The PDK used here is ASAP7 with modified .lib files: the timing, capacitance and power values were changed, while the .lef, .gds and wire RC files are unchanged. All results below are for the modified .lib, and differ from what the original PDK gives.

### src/rtl/mmio_pwm_timer_if.sv
// mmio_pwm_timer_if: RV32I load/store bus as seen by the MMIO PWM/timer block.
//   master : core side; drives the store strobe, funct3, the addresses and write data.
//   slave  : peripheral side; returns read_data (registered, one cycle after the load address).
// funct3 is shared by loads and stores, as on the core's data port.
interface mmio_pwm_timer_if;
  logic        write_mem;
  logic [2:0]  funct3;
  logic [31:0] write_address;
  logic [31:0] write_data;
  logic [31:0] read_address;
  logic [31:0] read_data;

  modport master (
    output write_mem, funct3, write_address, write_data, read_address,
    input  read_data
  );

  modport slave (
    input  write_mem, funct3, write_address, write_data, read_address,
    output read_data
  );
endinterface

### src/rtl/mmio_pwm_timer.sv
// mmio_pwm_timer: memory-mapped PWM duty registers plus a millisecond counter.
//   clk, rst_n : single rising-edge clock; asynchronous active-low reset
//   bus        : load/store bus (mmio_pwm_timer_if.slave)
//   led/red/green/blue : registered PWM outputs for duty bytes 0..3
//   irq        : sticky MILLIS==CMP flag when MMIO_TIMER_CMP_EN is defined, else 0
// Register window (BASE_ADDR + offset): 0x0 DUTY, 0x4 CTRL {INV,EN}, 0x8 MILLIS,
// 0xC CMP (present only with MMIO_TIMER_CMP_EN; otherwise reads 0, writes ignored).
module mmio_pwm_timer #(
  parameter logic [31:0] BASE_ADDR   = 32'hFFFF_FF00,
  parameter int unsigned CLKS_PER_MS = 12000
) (
  input  logic            clk,
  input  logic            rst_n,
  mmio_pwm_timer_if.slave bus,
  output logic            led,
  output logic            red,
  output logic            green,
  output logic            blue,
  output logic            irq
);

  localparam int unsigned PW = (CLKS_PER_MS > 1) ? $clog2(CLKS_PER_MS) : 1;
  localparam logic [PW-1:0] PRESC_MAX = PW'(CLKS_PER_MS - 1);

  logic [PW-1:0] presc;
  logic [31:0]   duty;
  logic [1:0]    ctrl;
  logic [31:0]   millis;
  logic [7:0]    pwm_cnt;
  logic          tick;

  // Byte enables for a store; all-zero for misaligned or reserved funct3.
  function automatic logic [3:0] store_lanes(input logic [2:0] f3, input logic [1:0] a);
    logic [3:0] be;
    be = '0;
    case (f3)
      3'b000: be = 4'b0001 << a;
      3'b001: if (!a[0]) be = a[1] ? 4'b1100 : 4'b0011;
      3'b010: if (a == 2'b00) be = 4'b1111;
      default: be = '0;
    endcase
    return be;
  endfunction

  // Right-aligned store data is shifted into its lanes; aligned accesses
  // make a single byte-offset shift correct for sb, sh and sw alike.
  function automatic logic [31:0] merge(input logic [31:0] old, input logic [31:0] wd,
                                        input logic [3:0] be, input logic [1:0] a);
    logic [31:0] mask;
    logic [31:0] shifted;
    mask    = {{8{be[3]}}, {8{be[2]}}, {8{be[1]}}, {8{be[0]}}};
    shifted = wd << {a, 3'b000};
    return (old & ~mask) | (shifted & mask);
  endfunction

  function automatic logic [31:0] load_extract(input logic [2:0] f3, input logic [1:0] a,
                                               input logic [31:0] word);
    logic [7:0]  b;
    logic [15:0] h;
    logic [31:0] r;
    b = 8'(word >> {a, 3'b000});
    h = 16'(word >> {a[1], 4'b0000});
    r = '0;
    case (f3)
      3'b000: r = {{24{b[7]}}, b};
      3'b100: r = {24'b0, b};
      3'b001: if (!a[0]) r = {{16{h[15]}}, h};
      3'b101: if (!a[0]) r = {16'b0, h};
      3'b010: if (a == 2'b00) r = word;
      default: r = '0;
    endcase
    return r;
  endfunction

  function automatic logic pwm_pin(input logic [7:0] cnt, input logic [7:0] d,
                                   input logic [1:0] c);
    return c[0] ? ((cnt < d) ^ c[1]) : c[1];
  endfunction

  // Store decode
  logic        wr_hit;
  logic [3:0]  wr_be;
  logic [1:0]  wr_idx;
  logic [1:0]  wr_lane;
  logic        wr_duty, wr_ctrl, wr_millis;
  logic [31:0] ctrl_merged;

  always_comb begin
    wr_lane     = bus.write_address[1:0];
    wr_idx      = bus.write_address[3:2];
    wr_hit      = bus.write_mem && (bus.write_address[31:4] == BASE_ADDR[31:4]);
    wr_be       = store_lanes(bus.funct3, wr_lane);
    wr_duty     = wr_hit && (|wr_be) && (wr_idx == 2'd0);
    wr_ctrl     = wr_hit && (|wr_be) && (wr_idx == 2'd1);
    wr_millis   = wr_hit && (|wr_be) && (wr_idx == 2'd2);
    ctrl_merged = merge({30'b0, ctrl}, bus.write_data, wr_be, wr_lane);
  end

  assign tick = (presc == PRESC_MAX);

`ifdef MMIO_TIMER_CMP_EN
  logic [31:0] cmp;
  logic        wr_cmp;
  logic        match;

  assign wr_cmp = wr_hit && (|wr_be) && (wr_idx == 2'd3);
  // A store to MILLIS in the tick cycle suppresses the increment, so no match either.
  assign match  = tick && !wr_millis && ((millis + 32'd1) == cmp);

  always_ff @(posedge clk or negedge rst_n) begin
    if (!rst_n) begin
      cmp <= '0;
      irq <= 1'b0;
    end else begin
      if (wr_cmp) cmp <= merge(cmp, bus.write_data, wr_be, wr_lane);
      if (match)       irq <= 1'b1;
      else if (wr_cmp) irq <= 1'b0;
    end
  end
`else
  assign irq = 1'b0;
`endif

  // Load path reads pre-store register values
  logic [31:0] rd_word;
  logic        rd_hit;

  always_comb begin
    rd_hit = (bus.read_address[31:4] == BASE_ADDR[31:4]);
    case (bus.read_address[3:2])
      2'd0:    rd_word = duty;
      2'd1:    rd_word = {30'b0, ctrl};
      2'd2:    rd_word = millis;
`ifdef MMIO_TIMER_CMP_EN
      default: rd_word = cmp;
`else
      default: rd_word = '0;
`endif
    endcase
  end

  always_ff @(posedge clk or negedge rst_n) begin
    if (!rst_n) begin
      bus.read_data <= '0;
    end else begin
      bus.read_data <= rd_hit ? load_extract(bus.funct3, bus.read_address[1:0], rd_word) : '0;
    end
  end

  always_ff @(posedge clk or negedge rst_n) begin
    if (!rst_n) begin
      presc   <= '0;
      duty    <= '0;
      ctrl    <= '0;
      millis  <= '0;
      pwm_cnt <= '0;
      led     <= 1'b0;
      red     <= 1'b0;
      green   <= 1'b0;
      blue    <= 1'b0;
    end else begin
      presc   <= tick ? '0 : presc + PW'(1);
      pwm_cnt <= pwm_cnt + 8'd1;
      if (wr_duty) duty <= merge(duty, bus.write_data, wr_be, wr_lane);
      if (wr_ctrl) ctrl <= ctrl_merged[1:0];
      if (wr_millis)  millis <= merge(millis, bus.write_data, wr_be, wr_lane);
      else if (tick)  millis <= millis + 32'd1;
      led   <= pwm_pin(pwm_cnt, duty[7:0],   ctrl);
      red   <= pwm_pin(pwm_cnt, duty[15:8],  ctrl);
      green <= pwm_pin(pwm_cnt, duty[23:16], ctrl);
      blue  <= pwm_pin(pwm_cnt, duty[31:24], ctrl);
    end
  end

endmodule

### src/flat_wrapper.sv
// flat-port wrapper written by rule: the top's interface ports become plain ports
module mmio_pwm_timer_flat 
#(
  parameter logic [31:0] BASE_ADDR   = 32'hFFFF_FF00,
  parameter int unsigned CLKS_PER_MS = 12000
)
  (clk, rst_n, led, red, green, blue, irq, bus_write_mem, bus_funct3, bus_write_address, bus_write_data, bus_read_address, bus_read_data);
  mmio_pwm_timer_if bus_i ();
  input  logic clk;
  input  logic rst_n;
  output logic led;
  output logic red;
  output logic green;
  output logic blue;
  output logic irq;
  input wire logic [$bits(bus_i.write_mem)-1:0] bus_write_mem;
  input wire logic [$bits(bus_i.funct3)-1:0] bus_funct3;
  input wire logic [$bits(bus_i.write_address)-1:0] bus_write_address;
  input wire logic [$bits(bus_i.write_data)-1:0] bus_write_data;
  input wire logic [$bits(bus_i.read_address)-1:0] bus_read_address;
  output wire logic [$bits(bus_i.read_data)-1:0] bus_read_data;
  assign bus_i.write_mem = bus_write_mem;
  assign bus_i.funct3 = bus_funct3;
  assign bus_i.write_address = bus_write_address;
  assign bus_i.write_data = bus_write_data;
  assign bus_i.read_address = bus_read_address;
  assign bus_read_data = bus_i.read_data;
  mmio_pwm_timer #(.BASE_ADDR(BASE_ADDR), .CLKS_PER_MS(CLKS_PER_MS)) u_core (.clk(clk), .rst_n(rst_n), .bus(bus_i), .led(led), .red(red), .green(green), .blue(blue), .irq(irq));
endmodule
### config.mk
export PLATFORM = asap7
export DESIGN_NAME = mmio_pwm_timer_flat
export DESIGN_NICKNAME = d
export VERILOG_FILES = /design/src/rtl/mmio_pwm_timer_if.sv /design/src/rtl/mmio_pwm_timer.sv /design/src/flat_wrapper.sv
export SDC_FILE = /design/constraint.sdc
export NUM_CORES = 1
export LEC_CHECK = 0
export BUFFER_PORTS_ARGS = -buffer_cell BUFx2_ASAP7_75t_R
export CORE_UTILIZATION = 55
export CORNER = TC
export DETAILED_ROUTE_END_ITERATION = 8
export GPL_TIMING_DRIVEN = 0
export PLACE_DENSITY_LB_ADDON = 0.2
export REMOVE_ABC_BUFFERS = 1
export SYNTH_ARGS = -nofsm -noshare
export SYNTH_HDL_FRONTEND = slang
export SYNTH_SLANG_ARGS = --single-unit
export TC_NLDM_LIB_FILES = /design/modified/asap7sc7p5t_AO_RVT_TT_nldm_211120.lib /design/modified/asap7sc7p5t_INVBUF_RVT_TT_nldm_220122.lib /design/modified/asap7sc7p5t_OA_RVT_TT_nldm_211120.lib /design/modified/asap7sc7p5t_SIMPLE_RVT_TT_nldm_211120.lib /design/modified/asap7sc7p5t_SEQ_RVT_TT_nldm_220123.lib
export TNS_END_PERCENT = 20
### constraint.sdc
# times in ps, capacitances in fF
create_clock -name clk -period 770 [get_ports clk]
set_clock_uncertainty 15 [all_clocks]
set_input_delay 38.5 -clock clk [delete_from_list [all_inputs] [get_ports clk]]
set_output_delay 38.5 -clock clk [all_outputs]
set_load 1 [all_outputs]
### asap7_excerpts/config.mk
# Some lines of asap7/config.mk
# The design's config.mk overrides what is set with ?=.
export DONT_USE_CELLS          = *x1p*_ASAP7* *xp*_ASAP7*
export DONT_USE_CELLS          += SDF* ICG*
export IO_PLACER_H             ?= M4
export IO_PLACER_V             ?= M5
export MIN_ROUTING_LAYER       ?= M2
export MIN_CLK_ROUTING_LAYER   ?= M4
export MAX_ROUTING_LAYER       ?= M7
### asap7_excerpts/tech.lef
# Some lines of asap7/lef/asap7_tech_1x_201209.lef
LAYER M1
  TYPE ROUTING ;
  DIRECTION VERTICAL ;
  PITCH 0.036 ;
  WIDTH 0.018 ;
END M1
LAYER M2
  TYPE ROUTING ;
  DIRECTION HORIZONTAL ;
  WIDTH 0.018 ;
  PITCH 0.045 0.036 ;
END M2
LAYER M3
  TYPE ROUTING ;
  DIRECTION VERTICAL ;
  PITCH 0.036 ;
  WIDTH 0.018 ;
END M3
LAYER M4
  TYPE ROUTING ;
  DIRECTION HORIZONTAL ;
  PITCH 0.048 ;
  WIDTH 0.024 ;
END M4
LAYER M5
  TYPE ROUTING ;
  DIRECTION VERTICAL ;
  PITCH 0.048 ;
  WIDTH 0.024 ;
END M5
LAYER M6
  TYPE ROUTING ;
  DIRECTION HORIZONTAL ;
  PITCH 0.064 ;
  WIDTH 0.032 ;
END M6
LAYER M7
  TYPE ROUTING ;
  DIRECTION VERTICAL ;
  PITCH 0.064 ;
  WIDTH 0.032 ;
  TYPE ROUTING ;
  DIRECTION VERTICAL ;
END M7
# Some lines of asap7/lef/asap7sc7p5t_28_R_1x_220121a.lef
SITE asap7sc7p5t
  CLASS CORE ;
  SIZE 0.054 BY 0.270 ;
END asap7sc7p5t
### asap7_excerpts/setRC.tcl
# Some lines of asap7/setRC.tcl
# kohm/um and fF/um, for estimates until the routed wires are extracted.
set_layer_rc -layer M2 -resistance 4.62311E-02 -capacitance 1.84542E-01
set_layer_rc -layer M3 -resistance 3.63251E-02 -capacitance 1.53955E-01
set_layer_rc -layer M4 -resistance 2.03083E-02 -capacitance 1.89434E-01
set_layer_rc -layer M5 -resistance 1.93005E-02 -capacitance 1.71593E-01
set_layer_rc -layer M6 -resistance 1.18619E-02 -capacitance 1.76146E-01
set_layer_rc -layer M7 -resistance 1.25311E-02 -capacitance 1.47030E-01
set_wire_rc -signal -resistance 3.23151E-02 -capacitance 1.73323E-01
set_wire_rc -clock -resistance 5.13971E-02 -capacitance 1.44549E-01
### asap7_excerpts/modified/cells.lib
/* modified .lib (not the original values) */
/* Excerpt of the modified library that the flow read. It holds, for a selection of cell families,
   the type with the most instances after synthesis (run 1). It also covers part of the worst setup
   path after synthesis (run 1). Delay tables are given for some arcs of that path, cut to the rows
   and columns near its slews and loads. Of an arc's conditions, only those that set its delay on
   the path are kept. The other tables are samples, cut to their first index points. All files have
   the units and conditions of the first. Everything else is left out. */
/* /design/modified/asap7sc7p5t_AO_RVT_TT_nldm_211120.lib (modified) */
library (asap7sc7p5t_AO_RVT_TT_nldm_211120) {
  delay_model : table_lookup;
  capacitive_load_unit (1,ff);
  leakage_power_unit : "1pW";
  time_unit : "1ps";
  voltage_unit : "1V";
  nom_voltage : 0.7;
  lu_table_template (delay_template_7x7_x1) {
    variable_1 : input_net_transition;
    variable_2 : total_output_net_capacitance;
  }
  cell (AO21x1_ASAP7_75t_R) {
    area : 0.08748;
    leakage_power () {
      value : 71.5865;
    }
    pin (Y) {
      direction : output;
      function : "(A1 * A2) + (B)";
      timing () {
        related_pin : "A1";
        timing_sense : positive_unate;
        timing_type : combinational;
        cell_rise (delay_template_7x7_x1) {
          index_1 ("5, 10");
          index_2 ("0.72, 1.44");
          values ( \
            "12.9579, 15.5013", \
            "13.819, 16.361" \
          );
        }
      }
    }
    pin (A1) {
      direction : input;
      capacitance : 0.711712;
    }
    pin (A2) {
      direction : input;
      capacitance : 0.729626;
    }
    pin (B) {
      direction : input;
      capacitance : 0.730543;
    }
  }
}
/* /design/modified/asap7sc7p5t_INVBUF_RVT_TT_nldm_220122.lib (modified) */
library (asap7sc7p5t_INVBUF_RVT_TT_nldm_211120) {
  lu_table_template (delay_template_7x7_x1) {
    variable_1 : input_net_transition;
    variable_2 : total_output_net_capacitance;
  }
  cell (BUFx2_ASAP7_75t_R) {
    area : 0.0729;
    leakage_power () {
      value : 76.3986;
    }
    pin (Y) {
      direction : output;
      function : "A";
    }
    pin (A) {
      direction : input;
      capacitance : 0.683877;
    }
  }
  cell (BUFx6f_ASAP7_75t_R) {
    area : 0.1458;
    pin (Y) {
      direction : output;
      function : "A";
      timing () {
        related_pin : "A";
        timing_sense : positive_unate;
        timing_type : combinational;
        cell_fall (delay_template_7x7_x1) {
          index_1 ("10, 20");
          index_2 ("5.76, 11.52, 23.04");
          values ( \
            "12.5598, 14.9333, 19.1678", \
            "14.7917, 17.1654, 21.3899" \
          );
        }
      }
    }
    pin (A) {
      direction : input;
      capacitance : 1.53967;
    }
  }
  cell (INVx1_ASAP7_75t_R) {
    area : 0.04374;
    leakage_power () {
      value : 42.4618;
    }
    pin (Y) {
      direction : output;
      function : "!A";
      timing () {
        related_pin : "A";
        timing_sense : negative_unate;
        timing_type : combinational;
        cell_rise (delay_template_7x7_x1) {
          index_1 ("5, 10");
          index_2 ("0.72, 1.44");
          values ( \
            "3.52265, 5.01904", \
            "4.43667, 5.92411" \
          );
        }
      }
    }
    pin (A) {
      direction : input;
      capacitance : 0.613729;
    }
  }
}
/* /design/modified/asap7sc7p5t_OA_RVT_TT_nldm_211120.lib (modified) */
library (asap7sc7p5t_OA_RVT_TT_nldm_211120) {
  lu_table_template (delay_template_7x7_x1) {
    variable_1 : input_net_transition;
    variable_2 : total_output_net_capacitance;
  }
  power_lut_template (power_template_7x7_x1) {
    variable_1 : input_transition_time;
    variable_2 : total_output_net_capacitance;
  }
  cell (OA21x2_ASAP7_75t_R) {
    area : 0.10206;
    leakage_power () {
      value : 87.1328;
    }
    pin (Y) {
      direction : output;
      function : "(A1 * B) + (A2 * B)";
      internal_power () {
        related_pin : "B";
        when : "(!A1 * A2)";
        rise_power (power_template_7x7_x1) {
          index_1 ("5, 10, 20");
          index_2 ("1.44, 2.88, 5.76");
          values ( \
            "0.187079, 0.196119, 0.205292", \
            "0.183091, 0.191859, 0.201265", \
            "0.178583, 0.182643, 0.192859" \
          );
        }
      }
    }
    pin (A1) {
      direction : input;
      capacitance : 0.54359;
    }
    pin (A2) {
      direction : input;
      capacitance : 0.573193;
    }
    pin (B) {
      direction : input;
      capacitance : 0.561201;
    }
  }
  cell (OAI21x1_ASAP7_75t_R) {
    area : 0.11664;
    pin (Y) {
      direction : output;
      function : "(!A1 * !A2) + (!B)";
      timing () {
        related_pin : "B";
        timing_sense : negative_unate;
        timing_type : combinational;
        when : "(!A1 * A2)";
        cell_rise (delay_template_7x7_x1) {
          index_1 ("5, 10, 20");
          index_2 ("0.72, 1.44");
          values ( \
            "3.3537, 4.20753", \
            "4.33344, 5.25846", \
            "5.73443, 6.99761" \
          );
        }
      }
    }
    pin (A1) {
      direction : input;
      capacitance : 1.09015;
    }
    pin (A2) {
      direction : input;
      capacitance : 0.933447;
    }
    pin (B) {
      direction : input;
      capacitance : 1.22568;
    }
  }
}
/* /design/modified/asap7sc7p5t_SIMPLE_RVT_TT_nldm_211120.lib (modified) */
library (asap7sc7p5t_SIMPLE_RVT_TT_nldm_211120) {
  lu_table_template (delay_template_7x7_x1) {
    variable_1 : input_net_transition;
    variable_2 : total_output_net_capacitance;
  }
  power_lut_template (power_template_7x7_x1) {
    variable_1 : input_transition_time;
    variable_2 : total_output_net_capacitance;
  }
  cell (AND2x2_ASAP7_75t_R) {
    area : 0.08748;
    leakage_power () {
      value : 80.8844;
    }
    pin (Y) {
      direction : output;
      function : "(A * B)";
      timing () {
        related_pin : "A";
        timing_sense : positive_unate;
        timing_type : combinational;
        cell_rise (delay_template_7x7_x1) {
          index_1 ("5, 10, 20");
          index_2 ("1.44, 2.88, 5.76");
          values ( \
            "11.1843, 13.2467, 16.8299", \
            "11.8815, 13.9376, 17.5346", \
            "13.2102, 15.2628, 18.8506" \
          );
        }
      }
    }
    pin (A) {
      direction : input;
      capacitance : 0.613824;
    }
    pin (B) {
      direction : input;
      capacitance : 0.668429;
    }
  }
  cell (MAJx2_ASAP7_75t_R) {
    area : 0.13122;
    leakage_power () {
      value : 129.783;
    }
    pin (Y) {
      direction : output;
      function : "(A * B) + (A * C) + (B * C)";
      timing () {
        related_pin : "A";
        timing_sense : positive_unate;
        timing_type : combinational;
        cell_rise (delay_template_7x7_x1) {
          index_1 ("5, 10");
          index_2 ("1.44, 2.88, 5.76");
          values ( \
            "10.6852, 12.5812, 15.8006", \
            "11.4125, 13.3048, 16.524" \
          );
        }
      }
    }
    pin (A) {
      direction : input;
      capacitance : 0.561761;
    }
    pin (B) {
      direction : input;
      capacitance : 1.06005;
    }
    pin (C) {
      direction : input;
      capacitance : 0.901469;
    }
  }
  cell (NAND2x1_ASAP7_75t_R) {
    area : 0.08748;
    leakage_power () {
      value : 51.0919;
    }
    pin (Y) {
      direction : output;
      function : "(!A) + (!B)";
      timing () {
        related_pin : "A";
        timing_sense : negative_unate;
        timing_type : combinational;
        cell_rise (delay_template_7x7_x1) {
          index_1 ("5, 10");
          index_2 ("0.72, 1.44, 2.88");
          values ( \
            "5.08478, 6.53724, 9.37017", \
            "5.92532, 7.42546, 10.2489" \
          );
        }
      }
      internal_power () {
        related_pin : "B";
        rise_power (power_template_7x7_x1) {
          index_1 ("5, 10");
          index_2 ("0.72, 1.44, 2.88");
          values ( \
            "0.271453, 0.282251, 0.290997", \
            "0.260774, 0.269234, 0.27902" \
          );
        }
      }
    }
    pin (A) {
      direction : input;
      capacitance : 1.0694;
    }
    pin (B) {
      direction : input;
      capacitance : 1.06956;
    }
  }
  cell (NOR2x1_ASAP7_75t_R) {
    area : 0.08748;
    leakage_power () {
      value : 65.6502;
    }
    pin (Y) {
      direction : output;
      function : "(!A * !B)";
      timing () {
        related_pin : "A";
        timing_sense : negative_unate;
        timing_type : combinational;
        cell_rise (delay_template_7x7_x1) {
          index_1 ("5, 10, 20");
          index_2 ("0.72, 1.44, 2.88");
          values ( \
            "5.50771, 7.17269, 10.4527", \
            "6.40001, 8.07812, 11.3752", \
            "7.81672, 9.68403, 12.9988" \
          );
        }
      }
    }
    pin (A) {
      direction : input;
      capacitance : 1.19162;
    }
    pin (B) {
      direction : input;
      capacitance : 1.21044;
    }
  }
  cell (OR3x1_ASAP7_75t_R) {
    area : 0.08748;
    leakage_power () {
      value : 65.1991;
    }
    pin (Y) {
      direction : output;
      function : "(A) + (B) + (C)";
    }
    pin (A) {
      direction : input;
      capacitance : 0.656575;
    }
    pin (B) {
      direction : input;
      capacitance : 0.613899;
    }
    pin (C) {
      direction : input;
      capacitance : 0.614216;
    }
  }
  cell (OR5x1_ASAP7_75t_R) {
    area : 0.11664;
    pin (Y) {
      direction : output;
      function : "(A) + (B) + (C) + (D) + (E)";
      timing () {
        related_pin : "D";
        timing_sense : positive_unate;
        timing_type : combinational;
        cell_fall (delay_template_7x7_x1) {
          index_1 ("20, 40, 80");
          index_2 ("0.72, 1.44, 2.88, 5.76");
          values ( \
            "35.8851, 39.2794, 44.7386, 53.6321", \
            "38.5471, 41.9513, 47.3944, 56.2891", \
            "42.6409, 46.1334, 51.7027, 60.6967" \
          );
        }
      }
    }
    pin (A) {
      direction : input;
      capacitance : 0.573494;
    }
    pin (B) {
      direction : input;
      capacitance : 0.52133;
    }
    pin (C) {
      direction : input;
      capacitance : 0.519487;
    }
    pin (D) {
      direction : input;
      capacitance : 0.520186;
    }
    pin (E) {
      direction : input;
      capacitance : 0.561598;
    }
  }
  cell (TIEHIx1_ASAP7_75t_R) {
    area : 0.04374;
    leakage_power () {
      value : 0.622551;
    }
    pin (H) {
      direction : output;
      function : "1";
    }
  }
  cell (XNOR2x2_ASAP7_75t_R) {
    area : 0.16038;
    leakage_power () {
      value : 139.557;
    }
    pin (Y) {
      direction : output;
      function : "(A * B) + (!A * !B)";
      timing () {
        related_pin : "A";
        timing_sense : positive_unate;
        timing_type : combinational;
        when : "B";
        cell_rise (delay_template_7x7_x1) {
          index_1 ("5, 10");
          index_2 ("1.44, 2.88, 5.76");
          values ( \
            "16.9815, 19.8474, 24.769", \
            "17.8769, 20.7424, 25.665" \
          );
        }
      }
    }
    pin (A) {
      direction : input;
      capacitance : 1.06019;
    }
    pin (B) {
      direction : input;
      capacitance : 1.02498;
    }
  }
}
/* /design/modified/asap7sc7p5t_SEQ_RVT_TT_nldm_220123.lib (modified) */
library (asap7sc7p5t_SEQ_RVT_TT_nldm_220123) {
  lu_table_template (delay_template_7x7) {
    variable_1 : input_net_transition;
    variable_2 : total_output_net_capacitance;
  }
  power_lut_template (passive_power_template_7x1) {
    variable_1 : input_transition_time;
  }
  cell (DFFASRHQNx1_ASAP7_75t_R) {
    area : 0.37908;
    leakage_power () {
      value : 121.193;
    }
    pin (QN) {
      direction : output;
      function : "IQN";
      timing () {
        related_pin : "CLK";
        timing_sense : non_unate;
        timing_type : rising_edge;
        cell_fall (delay_template_7x7) {
          index_1 ("5, 10");
          index_2 ("1.44, 2.88, 5.76");
          values ( \
            "43.0184, 49.7399, 59.6775", \
            "44.2948, 51.0196, 60.9571" \
          );
        }
      }
    }
    pin (CLK) {
      direction : input;
      capacitance : 0.425867;
      internal_power () {
        when : "(!D * !RESETN * !SETN * !QN)";
        rise_power (passive_power_template_7x1) {
          index_1 ("5, 10");
          values ( \
            "0.240313, 0.237697" \
          );
        }
      }
    }
    pin (D) {
      direction : input;
      capacitance : 0.516745;
    }
    pin (RESETN) {
      direction : input;
      capacitance : 0.680607;
    }
    pin (SETN) {
      direction : input;
      capacitance : 0.993094;
    }
    ff (IQN,IQNN) {
      clear : "!SETN";
      clocked_on : "CLK";
      next_state : "!D";
      preset : "!RESETN";
    }
  }
}
(results with the modified .lib)
==> Cells and area after synthesis (run 1), for the excerpt's cell types <==
{ "synth_cell_usage": {"columns": ["lib_cell", "n", "area_um2"], "rows": [
  ["DFFASRHQNx1", 124, 47.006],
  ["INVx1", 118, 5.161],
  ["NAND2x1", 102, 8.923],
  ["AO21x1", 91, 7.961],
  ["OA21x2", 84, 8.573],
  ["AND2x2", 82, 7.173],
  ["BUFx2", 47, 3.426],
  ["OR3x1", 30, 2.624],
  ["NOR2x1", 25, 2.187],
  ["XNOR2x2", 8, 1.283],
  ["OAI21x1", 8, 0.933],
  ["MAJx2", 6, 0.787],
  ["OR5x1", 6, 0.700],
  ["BUFx6f", 1, 0.146],
  ["TIEHIx1", 1, 0.044],
  ["types not in the excerpt (21)", 218, 26.186],
  ["all cells", 951, 123.114]
]} }

==> Slew, load and delay along the worst setup path after synthesis (run 1) <==
OpenSTA, ideal clock, no wires.
{ "synth_path_start": {"kind": "reg2reg", "launch_clk_at_ps": 0.0} }
{ "synth_path_arcs": {"columns": ["lib_cell", "arc", "edges", "in_slew_ps", "output_load_fF", "cell_delay_ps", "t_out_ps"], "rows": [
  ["DFFASRHQNx1", "CLK to QN", "rise to fall", 0.0, 4.63, 54.5, 54.5],
  ["OR4x1", "B to Y", "fall to fall", 36.4, 1.22, 33.1, 87.6],
  ["OR4x1", "C to Y", "fall to fall", 13.4, 1.54, 31.7, 119.3],
  ["BUFx6f", "A to Y", "fall to fall", 15.0, 8.20, 14.7, 134.0],
  ["OR3x2", "A to Y", "fall to fall", 8.8, 5.60, 32.9, 166.9],
  ["OR5x1", "D to Y", "fall to fall", 21.5, 3.74, 47.6, 214.5],
  ["OR5x1", "D to Y", "fall to fall", 27.8, 1.23, 39.3, 253.8],
  ["OAI21x1", "B to Y", "fall to rise", 15.1, 0.58, 4.8, 258.7],
  ["OR2x2", "B to Y", "rise to rise", 7.6, 0.52, 12.4, 271.1]
]} }
{ "synth_path_end": {"arrival_time_ps": 271.1, "required_time_ps": 741.5, "setup_slack_ps": 470.4} }

(results with the modified .lib)
==> impl_metrics.prom, run 1 <==
# TYPE chip_impl_metric gauge
chip_impl_info{name="run_status",value="completed"} 1
chip_impl_metric{name="worst-slew-pin-transition",unit="ps"} 209
chip_impl_metric{name="start_util",unit="%"} 55.6
chip_impl_metric{name="placement.io_buffers",unit=""} 137
chip_impl_info{name="worstReg2RegStart",value="u_core.millis[1]"} 1
chip_impl_metric{name="finalSetupViolations",unit=""} 0
chip_impl_metric{name="grt_first_pass_wirelength",unit="um"} 4460
chip_impl_metric{name="synth.ff_latch_count",unit=""} 124
chip_impl_metric{name="synthArstFlopShare",unit="%"} 100
chip_impl_metric{name="worst_hold_slack",unit="ps"} 1.86
chip_impl_info{name="grt_setup_unrepaired",value="no"} 1
chip_impl_metric{name="synthDistinctLibCells",unit=""} 36
chip_impl_metric{name="antenna_cells",unit=""} 0
chip_impl_metric{name="cts_resized",unit=""} 0
chip_impl_metric{name="synth.yosys.seq_area_share",unit="%"} 38.2
chip_impl_metric{name="globalplace.congestion",unit=""} 0.628
chip_impl_metric{name="fin_tns_setup",unit="ps"} 0
chip_impl_info{name="min-delay-start",value="bus_write_data[10]"} 1
chip_impl_metric{name="vias",unit=""} 9915
chip_impl_info{name="tritoncts",value="done"} 1
chip_impl_metric{name="synthesized_area_per_cell",unit="um2"} 0.129
chip_impl_metric{name="post_route_cells_drive_above_1_share",unit="%"} 36.0
chip_impl_metric{name="min_delay_path_depth",unit=""} 3
chip_impl_metric{name="synth_top_area_share",unit="%"} 38.2
chip_impl_metric{name="die-width",unit="um"} 17.0
chip_impl_info{name="timing_worst_setup_path_type",value="flop to flop"} 1
chip_impl_info{name="ys_dominant_reg_cell",value="DFFASRHQNx1_ASAP7_75t_R"} 1
chip_impl_info{name="start_kind",value="flop"} 1
chip_impl_info{name="hold_class",value="primary input to flop"} 1
chip_impl_metric{name="finalCritPeriodShare",unit="%"} 45.7
chip_impl_metric{name="overall_die_height",unit="um"} 17.0
chip_impl_metric{name="fill_cells",unit=""} 1221
chip_impl_metric{name="synth_warnings",unit=""} 1
chip_impl_metric{name="synthesis.instances",unit=""} 951
chip_impl_metric{name="wirelength_m2",unit="um"} 978
chip_impl_metric{name="p_leak",unit="nW"} 66.7
chip_impl_metric{name="route.m3.wl",unit="um"} 1380
chip_impl_metric{name="clock_path_buffers",unit=""} 2
chip_impl_metric{name="number_of_global_route_vias_before_repair",unit=""} 8775
chip_impl_metric{name="grt_start_max_net_pins",unit=""} 64
chip_impl_metric{name="i_o_pins",unit=""} 139
chip_impl_metric{name="number_of_cell_instances_on_the_worst_register_to_register_path",unit=""} 7
chip_impl_metric{name="vdd.ir_drop.worst",unit="mV"} 1.81
chip_impl_metric{name="timing.slew.headroom",unit="%"} 34.8
chip_impl_metric{name="maxCapViolations",unit=""} 0
chip_impl_info{name="clock_tree.root_cell",value="BUFx4_ASAP7_75t_R"} 1
chip_impl_metric{name="design.die.area",unit="um2"} 288
chip_impl_info{name="reg2reg_to",value="u_core.millis[31]"} 1
chip_impl_metric{name="drt-pass1-iter-count",unit=""} 6
chip_impl_metric{name="numClockSinks",unit=""} 124
chip_impl_metric{name="drt-vias-per-instance",unit=""} 7.48
chip_impl_info{name="hold_path_end",value="u_core.duty[10]"} 1
chip_impl_metric{name="combined_area_of_all_synthesized_cells",unit="um2"} 123
chip_impl_metric{name="gr-usage-all-layers",unit="%"} 12.2
chip_impl_metric{name="floorplan.rows",unit=""} 55
chip_impl_metric{name="setup.reg_to_reg.worst_slack",unit="ps"} 418
chip_impl_metric{name="nets_final",unit=""} 1305
chip_impl_metric{name="hold_viol_final",unit=""} 0
chip_impl_metric{name="detail_route.iter0.violations",unit=""} 324
chip_impl_metric{name="routed_wirelength",unit="um"} 2870
chip_impl_metric{name="worst_path_clk_slew",unit="ps"} 9
chip_impl_metric{name="place.detailed.hpwl",unit="um"} 2260
chip_impl_metric{name="remaining_drc_errors",unit=""} 0
chip_impl_metric{name="period_needed",unit="ps"} 352
chip_impl_metric{name="maximum_clock_rate",unit="MHz"} 2840
chip_impl_metric{name="fp.coreArea",unit="um2"} 221
chip_impl_info{name="endpoint_kind",value="flop"} 1
chip_impl_metric{name="detailroute.wirelength.m4",unit="um"} 427
chip_impl_metric{name="cellPowerDensity",unit="nW/um2"} 2900
chip_impl_metric{name="cts-htree-levels",unit=""} 4
chip_impl_metric{name="timing_max_transition_violations_final",unit=""} 0
chip_impl_metric{name="clock_latency",unit="ps"} 56
chip_impl_metric{name="area_growth_syn_to_layout",unit="%"} 18.0
chip_impl_metric{name="cts_inserted_buffers",unit=""} 17
chip_impl_info{name="synth_top_area_cell",value="DFFASRHQNx1_ASAP7_75t_R"} 1
chip_impl_metric{name="timing.critical_path.arrival",unit="ps"} 376
chip_impl_info{name="netlist_top_cells_area",value="DFFASRHQNx1_ASAP7_75t_R 38%, NAND2x1_ASAP7_75t_R 7.2%, OA21x2_ASAP7_75t_R 7.0%, AO21x1_ASAP7_75t_R 6.5%, AND2x2_ASAP7_75t_R 5.8%"} 1
chip_impl_metric{name="routedWlPerCell",unit="um"} 2.17
chip_impl_metric{name="worst_ep_required_time",unit="ps"} 794
chip_impl_metric{name="postRouteAntennaNets",unit=""} 0
chip_impl_metric{name="maximum_fanout_along_the_worst_path",unit=""} 10
chip_impl_metric{name="gr-total-overflow",unit=""} 0
==> worst max-delay path, cell delays in order (launching register included) <==
cell and delay (ps):
DFFASRHQNx1_ASAP7_75t_R 65, OR4x1_ASAP7_75t_R 36, OR4x1_ASAP7_75t_R 56, OR3x2_ASAP7_75t_R 48, OR5x1_ASAP7_75t_R 50, OR5x1_ASAP7_75t_R 41, OAI21x1_ASAP7_75t_R 5, OR2x2_ASAP7_75t_R 13
==> per-stage QoR <==
step                worst slack, ps  power [mW]  utilization, %  area (um2)  instances
global placement                423       0.169            62.4         138       1273
global route                    414       0.431            65.7         145       1326
CTS                             423       0.422            65.7         145       1326
detailed placement              422       0.171            62.8         139       1275
floorplan                       458       0.144               -         125       1026
finish                          418       0.422            65.7         145       1326
==> cell type report <==
class	count	area (um2)	area share [%]
Clock buffer	21	4.04	2.78
Clock inverter	11	0.919	0.632
Inverter	118	5.16	3.55
Multi-Input combinational cell	659	67.3	46.3
Sequential cell	124	47.0	32.3
Tap cell	110	3.21	2.21
Tie cell	125	5.47	3.76
Timing Repair Buffer	158	12.2	8.43
==> layout by cell type (no fill, tap or decap), types with 4 or more instances in the layout <==
master / n
AND3x1_ASAP7_75t_R: 27
OR2x2_ASAP7_75t_R: 19
AO32x1_ASAP7_75t_R: 28
OA21x2_ASAP7_75t_R: 84
INVx4_ASAP7_75t_R: 5
BUFx10_ASAP7_75t_R: 16
BUFx2_ASAP7_75t_R: 156
AND4x1_ASAP7_75t_R: 19
AO222x2_ASAP7_75t_R: 5
DFFASRHQNx1_ASAP7_75t_R: 124
XNOR2x2_ASAP7_75t_R: 8
AOI22x1_ASAP7_75t_R: 4
AO22x1_ASAP7_75t_R: 21
NAND2x1_ASAP7_75t_R: 102
OAI22x1_ASAP7_75t_R: 6
AND2x2_ASAP7_75t_R: 82
INVx1_ASAP7_75t_R: 118
AO211x2_ASAP7_75t_R: 4
OR5x1_ASAP7_75t_R: 6
MAJx2_ASAP7_75t_R: 6
OR3x1_ASAP7_75t_R: 30
TIEHIx1_ASAP7_75t_R: 124
INVx3_ASAP7_75t_R: 5
AND5x1_ASAP7_75t_R: 4
OA211x2_ASAP7_75t_R: 29
OAI21x1_ASAP7_75t_R: 8
NOR2x1_ASAP7_75t_R: 25
AO21x1_ASAP7_75t_R: 91
AO221x1_ASAP7_75t_R: 14
OR4x1_ASAP7_75t_R: 14
XOR2x2_ASAP7_75t_R: 6
AOI21x1_ASAP7_75t_R: 7
==> layer usage <==
metal / global-route usage, % / up-vias / part of all wire [%]
M5: 2.75 / 0 / 2.9
M1: - / 3712 / -
M2: 28.8 / 5280 / 34
M4: 4.33 / 81 / 15
M6: 0 / 0 / 0
M3: 24.0 / 842 / 48
M7: 0 / - / 0
==> cell families (layout without fill, tap and decap cells) <==
kind of cell | count (synthesis) | after routing | share of synthesized area (%)
adder cells (fa/ha/maj) | 6 | 6 | 0.640
other | 2 | 125 | 0.0711
AND/OR/NAND/NOR | 334 | 334 | 24.7
AO/OA/AOI/OAI | 305 | 305 | 27.5
flip-flops | 124 | 124 | 38.2
buffers and inverters | 166 | 308 | 7.09
XOR/XNOR | 14 | 14 | 1.82
==> timing repair <==
action / in CTS / in global routing
endpoints found under the hold margin: 44 / 0
hold buffers: 19 / 0
setup buffers: 0 / 0
==> state kept, by name, summed over array words and instances, names as in the netlist <==
| register | count |
|---|---|
| u_core.presc | 14 |
| u_core.blue | 1 |
| u_core.red | 1 |
| u_core.duty | 32 |
| u_core.bus.read_data | 32 |
| u_core.ctrl | 2 |
| u_core.led | 1 |
| u_core.green | 1 |
| u_core.pwm_cnt | 8 |
| u_core.millis | 32 |
==> report_power, final <==
part	leakage [nW]	internal (mW)	switching [mW]
sequential	8.59	0.113	0.0000000405
clock	4.23	0.164	0.0851
combinational	53.8	0.0266	0.0327
==> worst max path at each step <==
| stage | start | end |
|---|---|---|
| 6_report | u_core.millis[1] | u_core.millis[31] |
| 2_1_floorplan | u_core.millis[1] | u_core.millis[31] |
| 5_1_grt | u_core.presc[0] | u_core.millis[29] |
| 4_1_cts | u_core.millis[0] | u_core.millis[31] |
| 3_5_place_dp | u_core.presc[0] | u_core.millis[27] |
| 3_3_place_gp | u_core.presc[0] | u_core.millis[27] |
==> Yosys cell counts, types with 2 or more instances <==
master                   number
OA31x2_ASAP7_75t_R            3
AO211x2_ASAP7_75t_R           4
OAI22x1_ASAP7_75t_R           6
OR2x2_ASAP7_75t_R            19
OA21x2_ASAP7_75t_R           84
XNOR2x2_ASAP7_75t_R           8
NAND3x1_ASAP7_75t_R           3
BUFx2_ASAP7_75t_R            47
AO221x1_ASAP7_75t_R          14
OR3x1_ASAP7_75t_R            30
AND4x1_ASAP7_75t_R           19
OR5x1_ASAP7_75t_R             6
AND2x2_ASAP7_75t_R           82
AOI22x1_ASAP7_75t_R           4
NAND2x1_ASAP7_75t_R         102
OAI21x1_ASAP7_75t_R           8
AO222x2_ASAP7_75t_R           5
AO32x1_ASAP7_75t_R           28
AOI21x1_ASAP7_75t_R           7
AND3x1_ASAP7_75t_R           27
NOR2x1_ASAP7_75t_R           25
OA211x2_ASAP7_75t_R          29
NOR3x1_ASAP7_75t_R            2
AO22x1_ASAP7_75t_R           21
MAJx2_ASAP7_75t_R             6
DFFASRHQNx1_ASAP7_75t_R     124
AND5x1_ASAP7_75t_R            4
XOR2x2_ASAP7_75t_R            6
AO21x1_ASAP7_75t_R           91
OR4x1_ASAP7_75t_R            14
INVx1_ASAP7_75t_R           118
(Power assumes the default switching activity.)
==> inputs of run 2 (changes only) <==
--- a/config.mk
+++ b/config.mk
@@ -6,7 +6,7 @@
 export NUM_CORES = 1
 export LEC_CHECK = 0
 export BUFFER_PORTS_ARGS = -buffer_cell BUFx2_ASAP7_75t_R
-export CORE_UTILIZATION = 55
+export CORE_UTILIZATION = 53
 export CORNER = TC
 export DETAILED_ROUTE_END_ITERATION = 8
 export GPL_TIMING_DRIVEN = 0
==> constraint.sdc (replaced) <==
# times in ps, capacitances in fF
create_clock -name clk -period 300 [get_ports clk]
set_clock_uncertainty 15 [all_clocks]
set_input_delay 15 -clock clk [delete_from_list [all_inputs] [get_ports clk]]
set_output_delay 15 -clock clk [all_outputs]
set_load 1 [all_outputs]
(results with the modified .lib)
==> impl_metrics.prom, run 2 (same netlist as run 1, synthesis figures left out) <==
# TYPE chip_impl_metric gauge
chip_impl_info{name="run_status",value="completed"} 1
chip_impl_metric{name="detail_route.iter0.violations",unit=""} 315
chip_impl_metric{name="clock_latency",unit="ps"} 58
chip_impl_metric{name="vias",unit=""} 10400
chip_impl_info{name="min-delay-start",value="bus_write_address[2]"} 1
chip_impl_info{name="clock_tree.root_cell",value="BUFx4_ASAP7_75t_R"} 1
chip_impl_metric{name="antenna_cells",unit=""} 0
chip_impl_info{name="worstReg2RegStart",value="u_core.millis[8]"} 1
chip_impl_info{name="path_cells",value="OR3x1 > OR4x2 > OR3x2 > OR5x1 > OR5x1 > OAI21x1 > OR2x2"} 1
chip_impl_metric{name="fill_cells",unit=""} 1246
chip_impl_info{name="commonest_non_fill_non_tap_cells_in_the_layout",value="237 x BUFx2_ASAP7_75t_R, 124 x DFFASRHQNx1_ASAP7_75t_R, 124 x TIEHIx1_ASAP7_75t_R, 118 x INVx1_ASAP7_75t_R, 102 x NAND2x1_ASAP7_75t_R"} 1
chip_impl_info{name="path_delay_family",value="simple AND/OR/NAND/NOR gates"} 1
chip_impl_metric{name="cts-htree-levels",unit=""} 4
chip_impl_metric{name="remaining_drc_errors",unit=""} 0
chip_impl_metric{name="i_o_pins",unit=""} 139
chip_impl_info{name="hold_class",value="primary input to flop"} 1
chip_impl_metric{name="setup.reg_to_reg.worst_slack",unit="ps"} 0.4
chip_impl_metric{name="placement.io_buffers",unit=""} 137
chip_impl_metric{name="critPathBufInv",unit=""} 0
chip_impl_metric{name="timing.critical_path.arrival",unit="ps"} 325
chip_impl_metric{name="cellPowerDensity",unit="nW/um2"} 7880
chip_impl_metric{name="globalplace.congestion",unit=""} 0.626
chip_impl_metric{name="p_leak",unit="nW"} 73.1
chip_impl_metric{name="timing_max_transition_violations_final",unit=""} 0
chip_impl_metric{name="numClockSinks",unit=""} 124
chip_impl_metric{name="overall_power_consumption",unit="mW"} 1.21
chip_impl_info{name="critical_path.slowest_cell",value="DFFASRHQNx1_ASAP7_75t_R"} 1
chip_impl_metric{name="die-width",unit="um"} 17.2
chip_impl_metric{name="crit_path_max_incr_delay",unit="ps"} 58
chip_impl_metric{name="detailroute.wirelength.m4",unit="um"} 421
chip_impl_metric{name="overall_die_height",unit="um"} 17.2
chip_impl_metric{name="cts_inserted_buffers",unit=""} 17
chip_impl_metric{name="start_util",unit="%"} 53.7
chip_impl_info{name="endpoint_kind",value="flop"} 1
chip_impl_metric{name="postRouteAntennaNets",unit=""} 0
chip_impl_metric{name="worst-slew-pin-transition",unit="ps"} 248
chip_impl_metric{name="period_needed",unit="ps"} 300
chip_impl_metric{name="place.detailed.hpwl",unit="um"} 2270
chip_impl_metric{name="wirelength_m2",unit="um"} 1080
chip_impl_metric{name="hold_viol_final",unit=""} 0
chip_impl_metric{name="number_of_global_route_vias_before_repair",unit=""} 9214
chip_impl_metric{name="vdd.ir_drop.worst",unit="mV"} 4.24
chip_impl_metric{name="clock_path_buffers",unit=""} 2
chip_impl_info{name="cp-startpoint",value="u_core.millis[8]"} 1
chip_impl_metric{name="finalCritPeriodShare",unit="%"} 99.9
chip_impl_metric{name="fp.coreArea",unit="um2"} 229
chip_impl_info{name="timing_worst_setup_path_type",value="flop to flop"} 1
chip_impl_metric{name="maxCapViolations",unit=""} 0
chip_impl_info{name="critical_path.most_common_cell",value="OR5x1_ASAP7_75t_R"} 1
chip_impl_metric{name="maximum_clock_rate",unit="MHz"} 3340
chip_impl_metric{name="final_cells",unit=""} 1424
chip_impl_metric{name="worst_path_clk_slew",unit="ps"} 13
chip_impl_metric{name="worst_hold_slack",unit="ps"} 0.878
chip_impl_metric{name="finalSetupViolations",unit=""} 0
chip_impl_metric{name="nets_final",unit=""} 1402
chip_impl_metric{name="post_route_cells_drive_above_1_share",unit="%"} 40.9
chip_impl_metric{name="timing.slew.headroom",unit="%"} 22.4
chip_impl_info{name="start_kind",value="flop"} 1
chip_impl_metric{name="design.die.area",unit="um2"} 297
chip_impl_metric{name="dp.cells",unit=""} 1277
chip_impl_info{name="grt_setup_unrepaired",value="yes"} 1
chip_impl_metric{name="area_growth_syn_to_layout",unit="%"} 24.7
chip_impl_metric{name="gr-usage-all-layers",unit="%"} 12.4
chip_impl_info{name="biggestRegsByFlops",value="u_core.bus.read_data (32), u_core.duty (32), u_core.millis (32)"} 1
chip_impl_metric{name="grt_first_pass_wirelength",unit="um"} 4760
chip_impl_metric{name="maximum_fanout_along_the_worst_path",unit=""} 8
chip_impl_metric{name="worst_ep_required_time",unit="ps"} 326
chip_impl_metric{name="routed_wirelength",unit="um"} 3090
chip_impl_metric{name="post-route-util",unit="%"} 66.9
chip_impl_metric{name="floorplan.rows",unit=""} 56
chip_impl_metric{name="drt-vias-per-instance",unit=""} 7.29
chip_impl_metric{name="gr-total-overflow",unit=""} 0
chip_impl_metric{name="drt-pass1-iter-count",unit=""} 4
chip_impl_metric{name="grt_start_max_net_pins",unit=""} 64
chip_impl_info{name="final_common_cell",value="BUFx2_ASAP7_75t_R"} 1
chip_impl_metric{name="route.m3.wl",unit="um"} 1500
chip_impl_metric{name="routedWlPerCell",unit="um"} 2.17
chip_impl_info{name="tritoncts",value="done"} 1
-- run 2: cell types whose count changed in the layout (fill, tap and decap cells not counted), sizes merged --
cell | previous run | this run
CKINVDC | 0 | 1
OR3 | 31 | 32
BUF | 179 | 276
INV | 129 | 126
-- run 2: worst min-delay path: stages --
cell	delay (ps)
BUFx2_ASAP7_75t_R	10
BUFx2_ASAP7_75t_R	11
INVx1_ASAP7_75t_R	4
OR4x1_ASAP7_75t_R	18
NAND2x1_ASAP7_75t_R	5
OA21x2_ASAP7_75t_R	8
BUFx2_ASAP7_75t_R	10
-- run 2: worst paths after layout --
check,cells after the start,to
setup / recovery,7,u_core.millis[31]
setup reg to reg,7,u_core.millis[31]
hold reg to reg,0,u_core.pwm_cnt[0]
max in group asynchronous,9,u_core.bus.read_data[12]
hold / removal,7,u_core.ctrl[1]
min in group asynchronous,8,u_core.duty[7]
-- run 2: cell type report --
cell class / instances / area [um2] / area share, %
Multi-Input combinational cell: 660 / 67.4 / 43.9
Sequential cell: 124 / 47.0 / 30.6
Timing Repair Buffer: 254 / 19.2 / 12.5
Tie cell: 125 / 5.47 / 3.56
Inverter: 118 / 5.16 / 3.36
Clock buffer: 22 / 4.97 / 3.24
Tap cell: 112 / 3.27 / 2.13
Clock inverter: 9 / 0.977 / 0.636
-- run 2: report_power, final --
part	switching (mW)	internal [mW]	leakage [nW]
registers	0.0000000837	0.290	8.59
clock network	0.231	0.517	4.98
logic	0.0888	0.0818	59.5
total	0.320	0.889	73.1
-- run 2: metrics by stage --
stage | area [um2] | TNS (ps) | setup WS, ps
after detailed placement | 139 | -471 | -47.4
after floorplan | 125 | -42.0 | -12.2
after global routing | 154 | -2.57 | -2.57
after CTS | 153 | 0 | 0.156
final | 154 | 0 | 0.416
after global placement | 138 | -444 | -46.4
-- run 2: layer usage --
layer / global-route usage, % / up-vias / part of all wire (%)
M1: - / 3907 / -
M2: 29.6 / 5524 / 35
M3: 24.8 / 860 / 48
M4: 3.69 / 92 / 14
M5: 2.94 / 0 / 3.0
M6: 0 / 0 / 0
M7: 0 / - / 0
-- run 2: timing repair --
item / CTS / global route
endpoints found under the hold margin: 106 / 1
gates cloned: 1 / 0
pin swaps: 4 / 1
setup endpoints to repair: 22 / 4
setup buffers: 9 / 6
hold buffers: 99 / 1
gates resized for setup: 3 / 1
==> inputs of run 3 (changes only) <==
--- a/config.mk
+++ b/config.mk
@@ -6,7 +6,7 @@
 export NUM_CORES = 1
 export LEC_CHECK = 0
 export BUFFER_PORTS_ARGS = -buffer_cell BUFx2_ASAP7_75t_R
-export CORE_UTILIZATION = 53
+export CORE_UTILIZATION = 30
 export CORNER = TC
 export DETAILED_ROUTE_END_ITERATION = 8
 export GPL_TIMING_DRIVEN = 0
(results with the modified .lib)
==> impl_metrics.prom, run 3 (same netlist as run 1, synthesis figures left out) <==
# TYPE chip_impl_metric gauge
chip_impl_metric{name="timing.critical_path.arrival",unit="ps"} 327
chip_impl_info{name="clock_tree.root_cell",value="BUFx4_ASAP7_75t_R"} 1
chip_impl_metric{name="floorplan.rows",unit=""} 74
chip_impl_metric{name="nets_final",unit=""} 1430
chip_impl_metric{name="routedWlPerCell",unit="um"} 2.45
chip_impl_metric{name="numClockSinks",unit=""} 124
chip_impl_metric{name="cts_inserted_buffers",unit=""} 17
chip_impl_metric{name="postRouteAntennaNets",unit=""} 0
chip_impl_metric{name="grt_util_m2",unit="%"} 21.4
chip_impl_metric{name="vias",unit=""} 10600
chip_impl_metric{name="gr-usage-all-layers",unit="%"} 8.77
chip_impl_metric{name="setup.reg_to_reg.worst_slack",unit="ps"} 0.6
chip_impl_metric{name="detail_route.iter0.violations",unit=""} 278
chip_impl_metric{name="post-route-util",unit="%"} 38.6
chip_impl_info{name="tritoncts",value="done"} 1
chip_impl_metric{name="cellPowerDensity",unit="nW/um2"} 7170
chip_impl_metric{name="worst-slew-pin-transition",unit="ps"} 209
chip_impl_info{name="start_kind",value="flop"} 1
chip_impl_metric{name="use_m4",unit="%"} 2.46
chip_impl_metric{name="routed_wirelength",unit="um"} 3650
chip_impl_metric{name="die-width",unit="um"} 22.3
chip_impl_metric{name="drt-vias-per-instance",unit=""} 7.12
chip_impl_info{name="biggestRegsByFlops",value="u_core.bus.read_data (32), u_core.duty (32), u_core.millis (32)"} 1
chip_impl_metric{name="fill_cells",unit=""} 2079
chip_impl_info{name="hold_class",value="primary input to flop"} 1
chip_impl_info{name="grt_setup_unrepaired",value="no"} 1
chip_impl_metric{name="clock_latency",unit="ps"} 58
chip_impl_metric{name="cts-htree-levels",unit=""} 4
chip_impl_info{name="endpoint_kind",value="flop"} 1
chip_impl_metric{name="gr-total-overflow",unit=""} 0
chip_impl_metric{name="number_of_global_route_vias_before_repair",unit=""} 9450
chip_impl_metric{name="worst_path_clk_slew",unit="ps"} 10
chip_impl_info{name="commonest_non_fill_non_tap_cells_in_the_layout",value="264 x BUFx2_ASAP7_75t_R, 124 x DFFASRHQNx1_ASAP7_75t_R, 124 x TIEHIx1_ASAP7_75t_R, 118 x INVx1_ASAP7_75t_R, 102 x NAND2x1_ASAP7_75t_R"} 1
chip_impl_metric{name="start_util",unit="%"} 30.5
chip_impl_metric{name="period_needed",unit="ps"} 299
chip_impl_info{name="globalRoute.busiestLayer",value="M2"} 1
chip_impl_info{name="final_common_cell",value="BUFx2_ASAP7_75t_R"} 1
chip_impl_metric{name="finalCritPeriodShare",unit="%"} 99.8
chip_impl_metric{name="remaining_drc_errors",unit=""} 0
chip_impl_metric{name="overall_die_height",unit="um"} 22.3
chip_impl_metric{name="grt_first_pass_wirelength",unit="um"} 5420
chip_impl_metric{name="hold_viol_final",unit=""} 0
chip_impl_metric{name="placement.io_buffers",unit=""} 137
chip_impl_metric{name="maximum_clock_rate",unit="MHz"} 3340
chip_impl_metric{name="area_growth_syn_to_layout",unit="%"} 26.6
chip_impl_metric{name="overall_power_consumption",unit="mW"} 1.12
chip_impl_metric{name="p_leak",unit="nW"} 74.0
chip_impl_metric{name="use_m3",unit="%"} 17.0
chip_impl_metric{name="finalSetupViolations",unit=""} 0
chip_impl_metric{name="design.die.area",unit="um2"} 495
chip_impl_metric{name="place.detailed.hpwl",unit="um"} 2710
chip_impl_metric{name="grt_start_max_net_pins",unit=""} 64
chip_impl_metric{name="worst_ep_required_time",unit="ps"} 327
chip_impl_metric{name="drt-pass1-iter-count",unit=""} 4
chip_impl_metric{name="antenna_cells",unit=""} 0
chip_impl_metric{name="maxCapViolations",unit=""} 0
chip_impl_metric{name="post_route_cells_drive_above_1_share",unit="%"} 42.1
chip_impl_info{name="timing_worst_setup_path_type",value="flop to flop"} 1
chip_impl_metric{name="fp.coreArea",unit="um2"} 404
chip_impl_metric{name="worst_hold_slack",unit="ps"} 2.63
chip_impl_metric{name="timing.slew.headroom",unit="%"} 34.8
chip_impl_metric{name="clock_path_buffers",unit=""} 2
chip_impl_info{name="run_status",value="completed"} 1
chip_impl_metric{name="vdd.ir_drop.worst",unit="mV"} 3.94
chip_impl_metric{name="maximum_fanout_along_the_worst_path",unit=""} 8
chip_impl_metric{name="globalplace.congestion",unit=""} 0.597
chip_impl_metric{name="i_o_pins",unit=""} 139
chip_impl_metric{name="timing_max_transition_violations_final",unit=""} 0
run 3: area by class of cell:
class                   count  area (um2)  share of cell area (%)
multi-input cells         660        67.4                    43.3
inverters                 118        5.16                    3.31
repair buffers            282        21.6                    13.8
well taps                 148        4.32                    2.77
clock buffers              21        4.04                    2.59
clock inverters            11       0.889                   0.571
tie cells                 125        5.47                    3.51
flip-flops and latches    124        47.0                    30.2
run 3: worst max-delay path: stages (launching register included):
cell                     delay (ps)
DFFASRHQNx1_ASAP7_75t_R          60
OR3x1_ASAP7_75t_R                27
OR4x2_ASAP7_75t_R                36
OR3x2_ASAP7_75t_R                37
OR5x1_ASAP7_75t_R                50
OR5x1_ASAP7_75t_R                40
OAI21x1_ASAP7_75t_R               5
OR2x2_ASAP7_75t_R                13
run 3: through the flow:
| step | instances | cell area, um2 | setup WS (ps) | setup TNS [ps] |
|---|---|---|---|---|
| finish | 1489 | 156 | 0.610 | 0 |
| global route | 1489 | 156 | 0.355 | 0 |
| CTS | 1482 | 155 | 0.996 | 0 |
| detailed placement | 1314 | 140 | -50.8 | -511 |
| global placement | 1311 | 139 | -50.2 | -519 |
| floorplan | 1026 | 125 | -12.2 | -42.0 |
run 3: path summary, 6_finish.rpt:
| kind | from | depth (start not counted) | endpoint |
|---|---|---|---|
| setup / recovery | u_core.millis[8] | 7 | u_core.millis[31] |
| hold / removal | bus_write_data[4] | 6 | u_core.duty[4] |
| setup reg to reg | u_core.millis[8] | 7 | u_core.millis[31] |
| hold reg to reg | u_core.pwm_cnt[0] | 0 | u_core.pwm_cnt[0] |
| max in group asynchronous | rst_n | 10 | u_core.bus.read_data[20] |
| min in group asynchronous | rst_n | 7 | u_core.millis[0] |
run 3: routing by layer:
| metal | wire length (um) | vias up |
|---|---|---|
| M1 | - | 3964 |
| M2 | 1480 | 5885 |
| M3 | 1730 | 670 |
| M4 | 357 | 81 |
| M5 | 80 | 0 |
| M6 | 0 | 0 |
| M7 | 0 | - |
run 3: timing repair:
action,4_1_cts,5_1_grt
gates cloned,1,0
pin swaps,3,1
endpoints found under the hold margin,125,1
gates resized for setup,3,0
endpoints found under the setup margin,25,1
setup buffers,9,6
hold buffers,126,1
run 3: where the power goes:
group / total [mW] / switching [mW] / internal [mW] / leakage (nW)
sequential: 0.290 / 0.0000000818 / 0.290 / 8.59
clock: 0.644 / 0.226 / 0.419 / 4.18
combinational: 0.182 / 0.0939 / 0.0886 / 61.3
total: 1.12 / 0.319 / 0.798 / 74.0
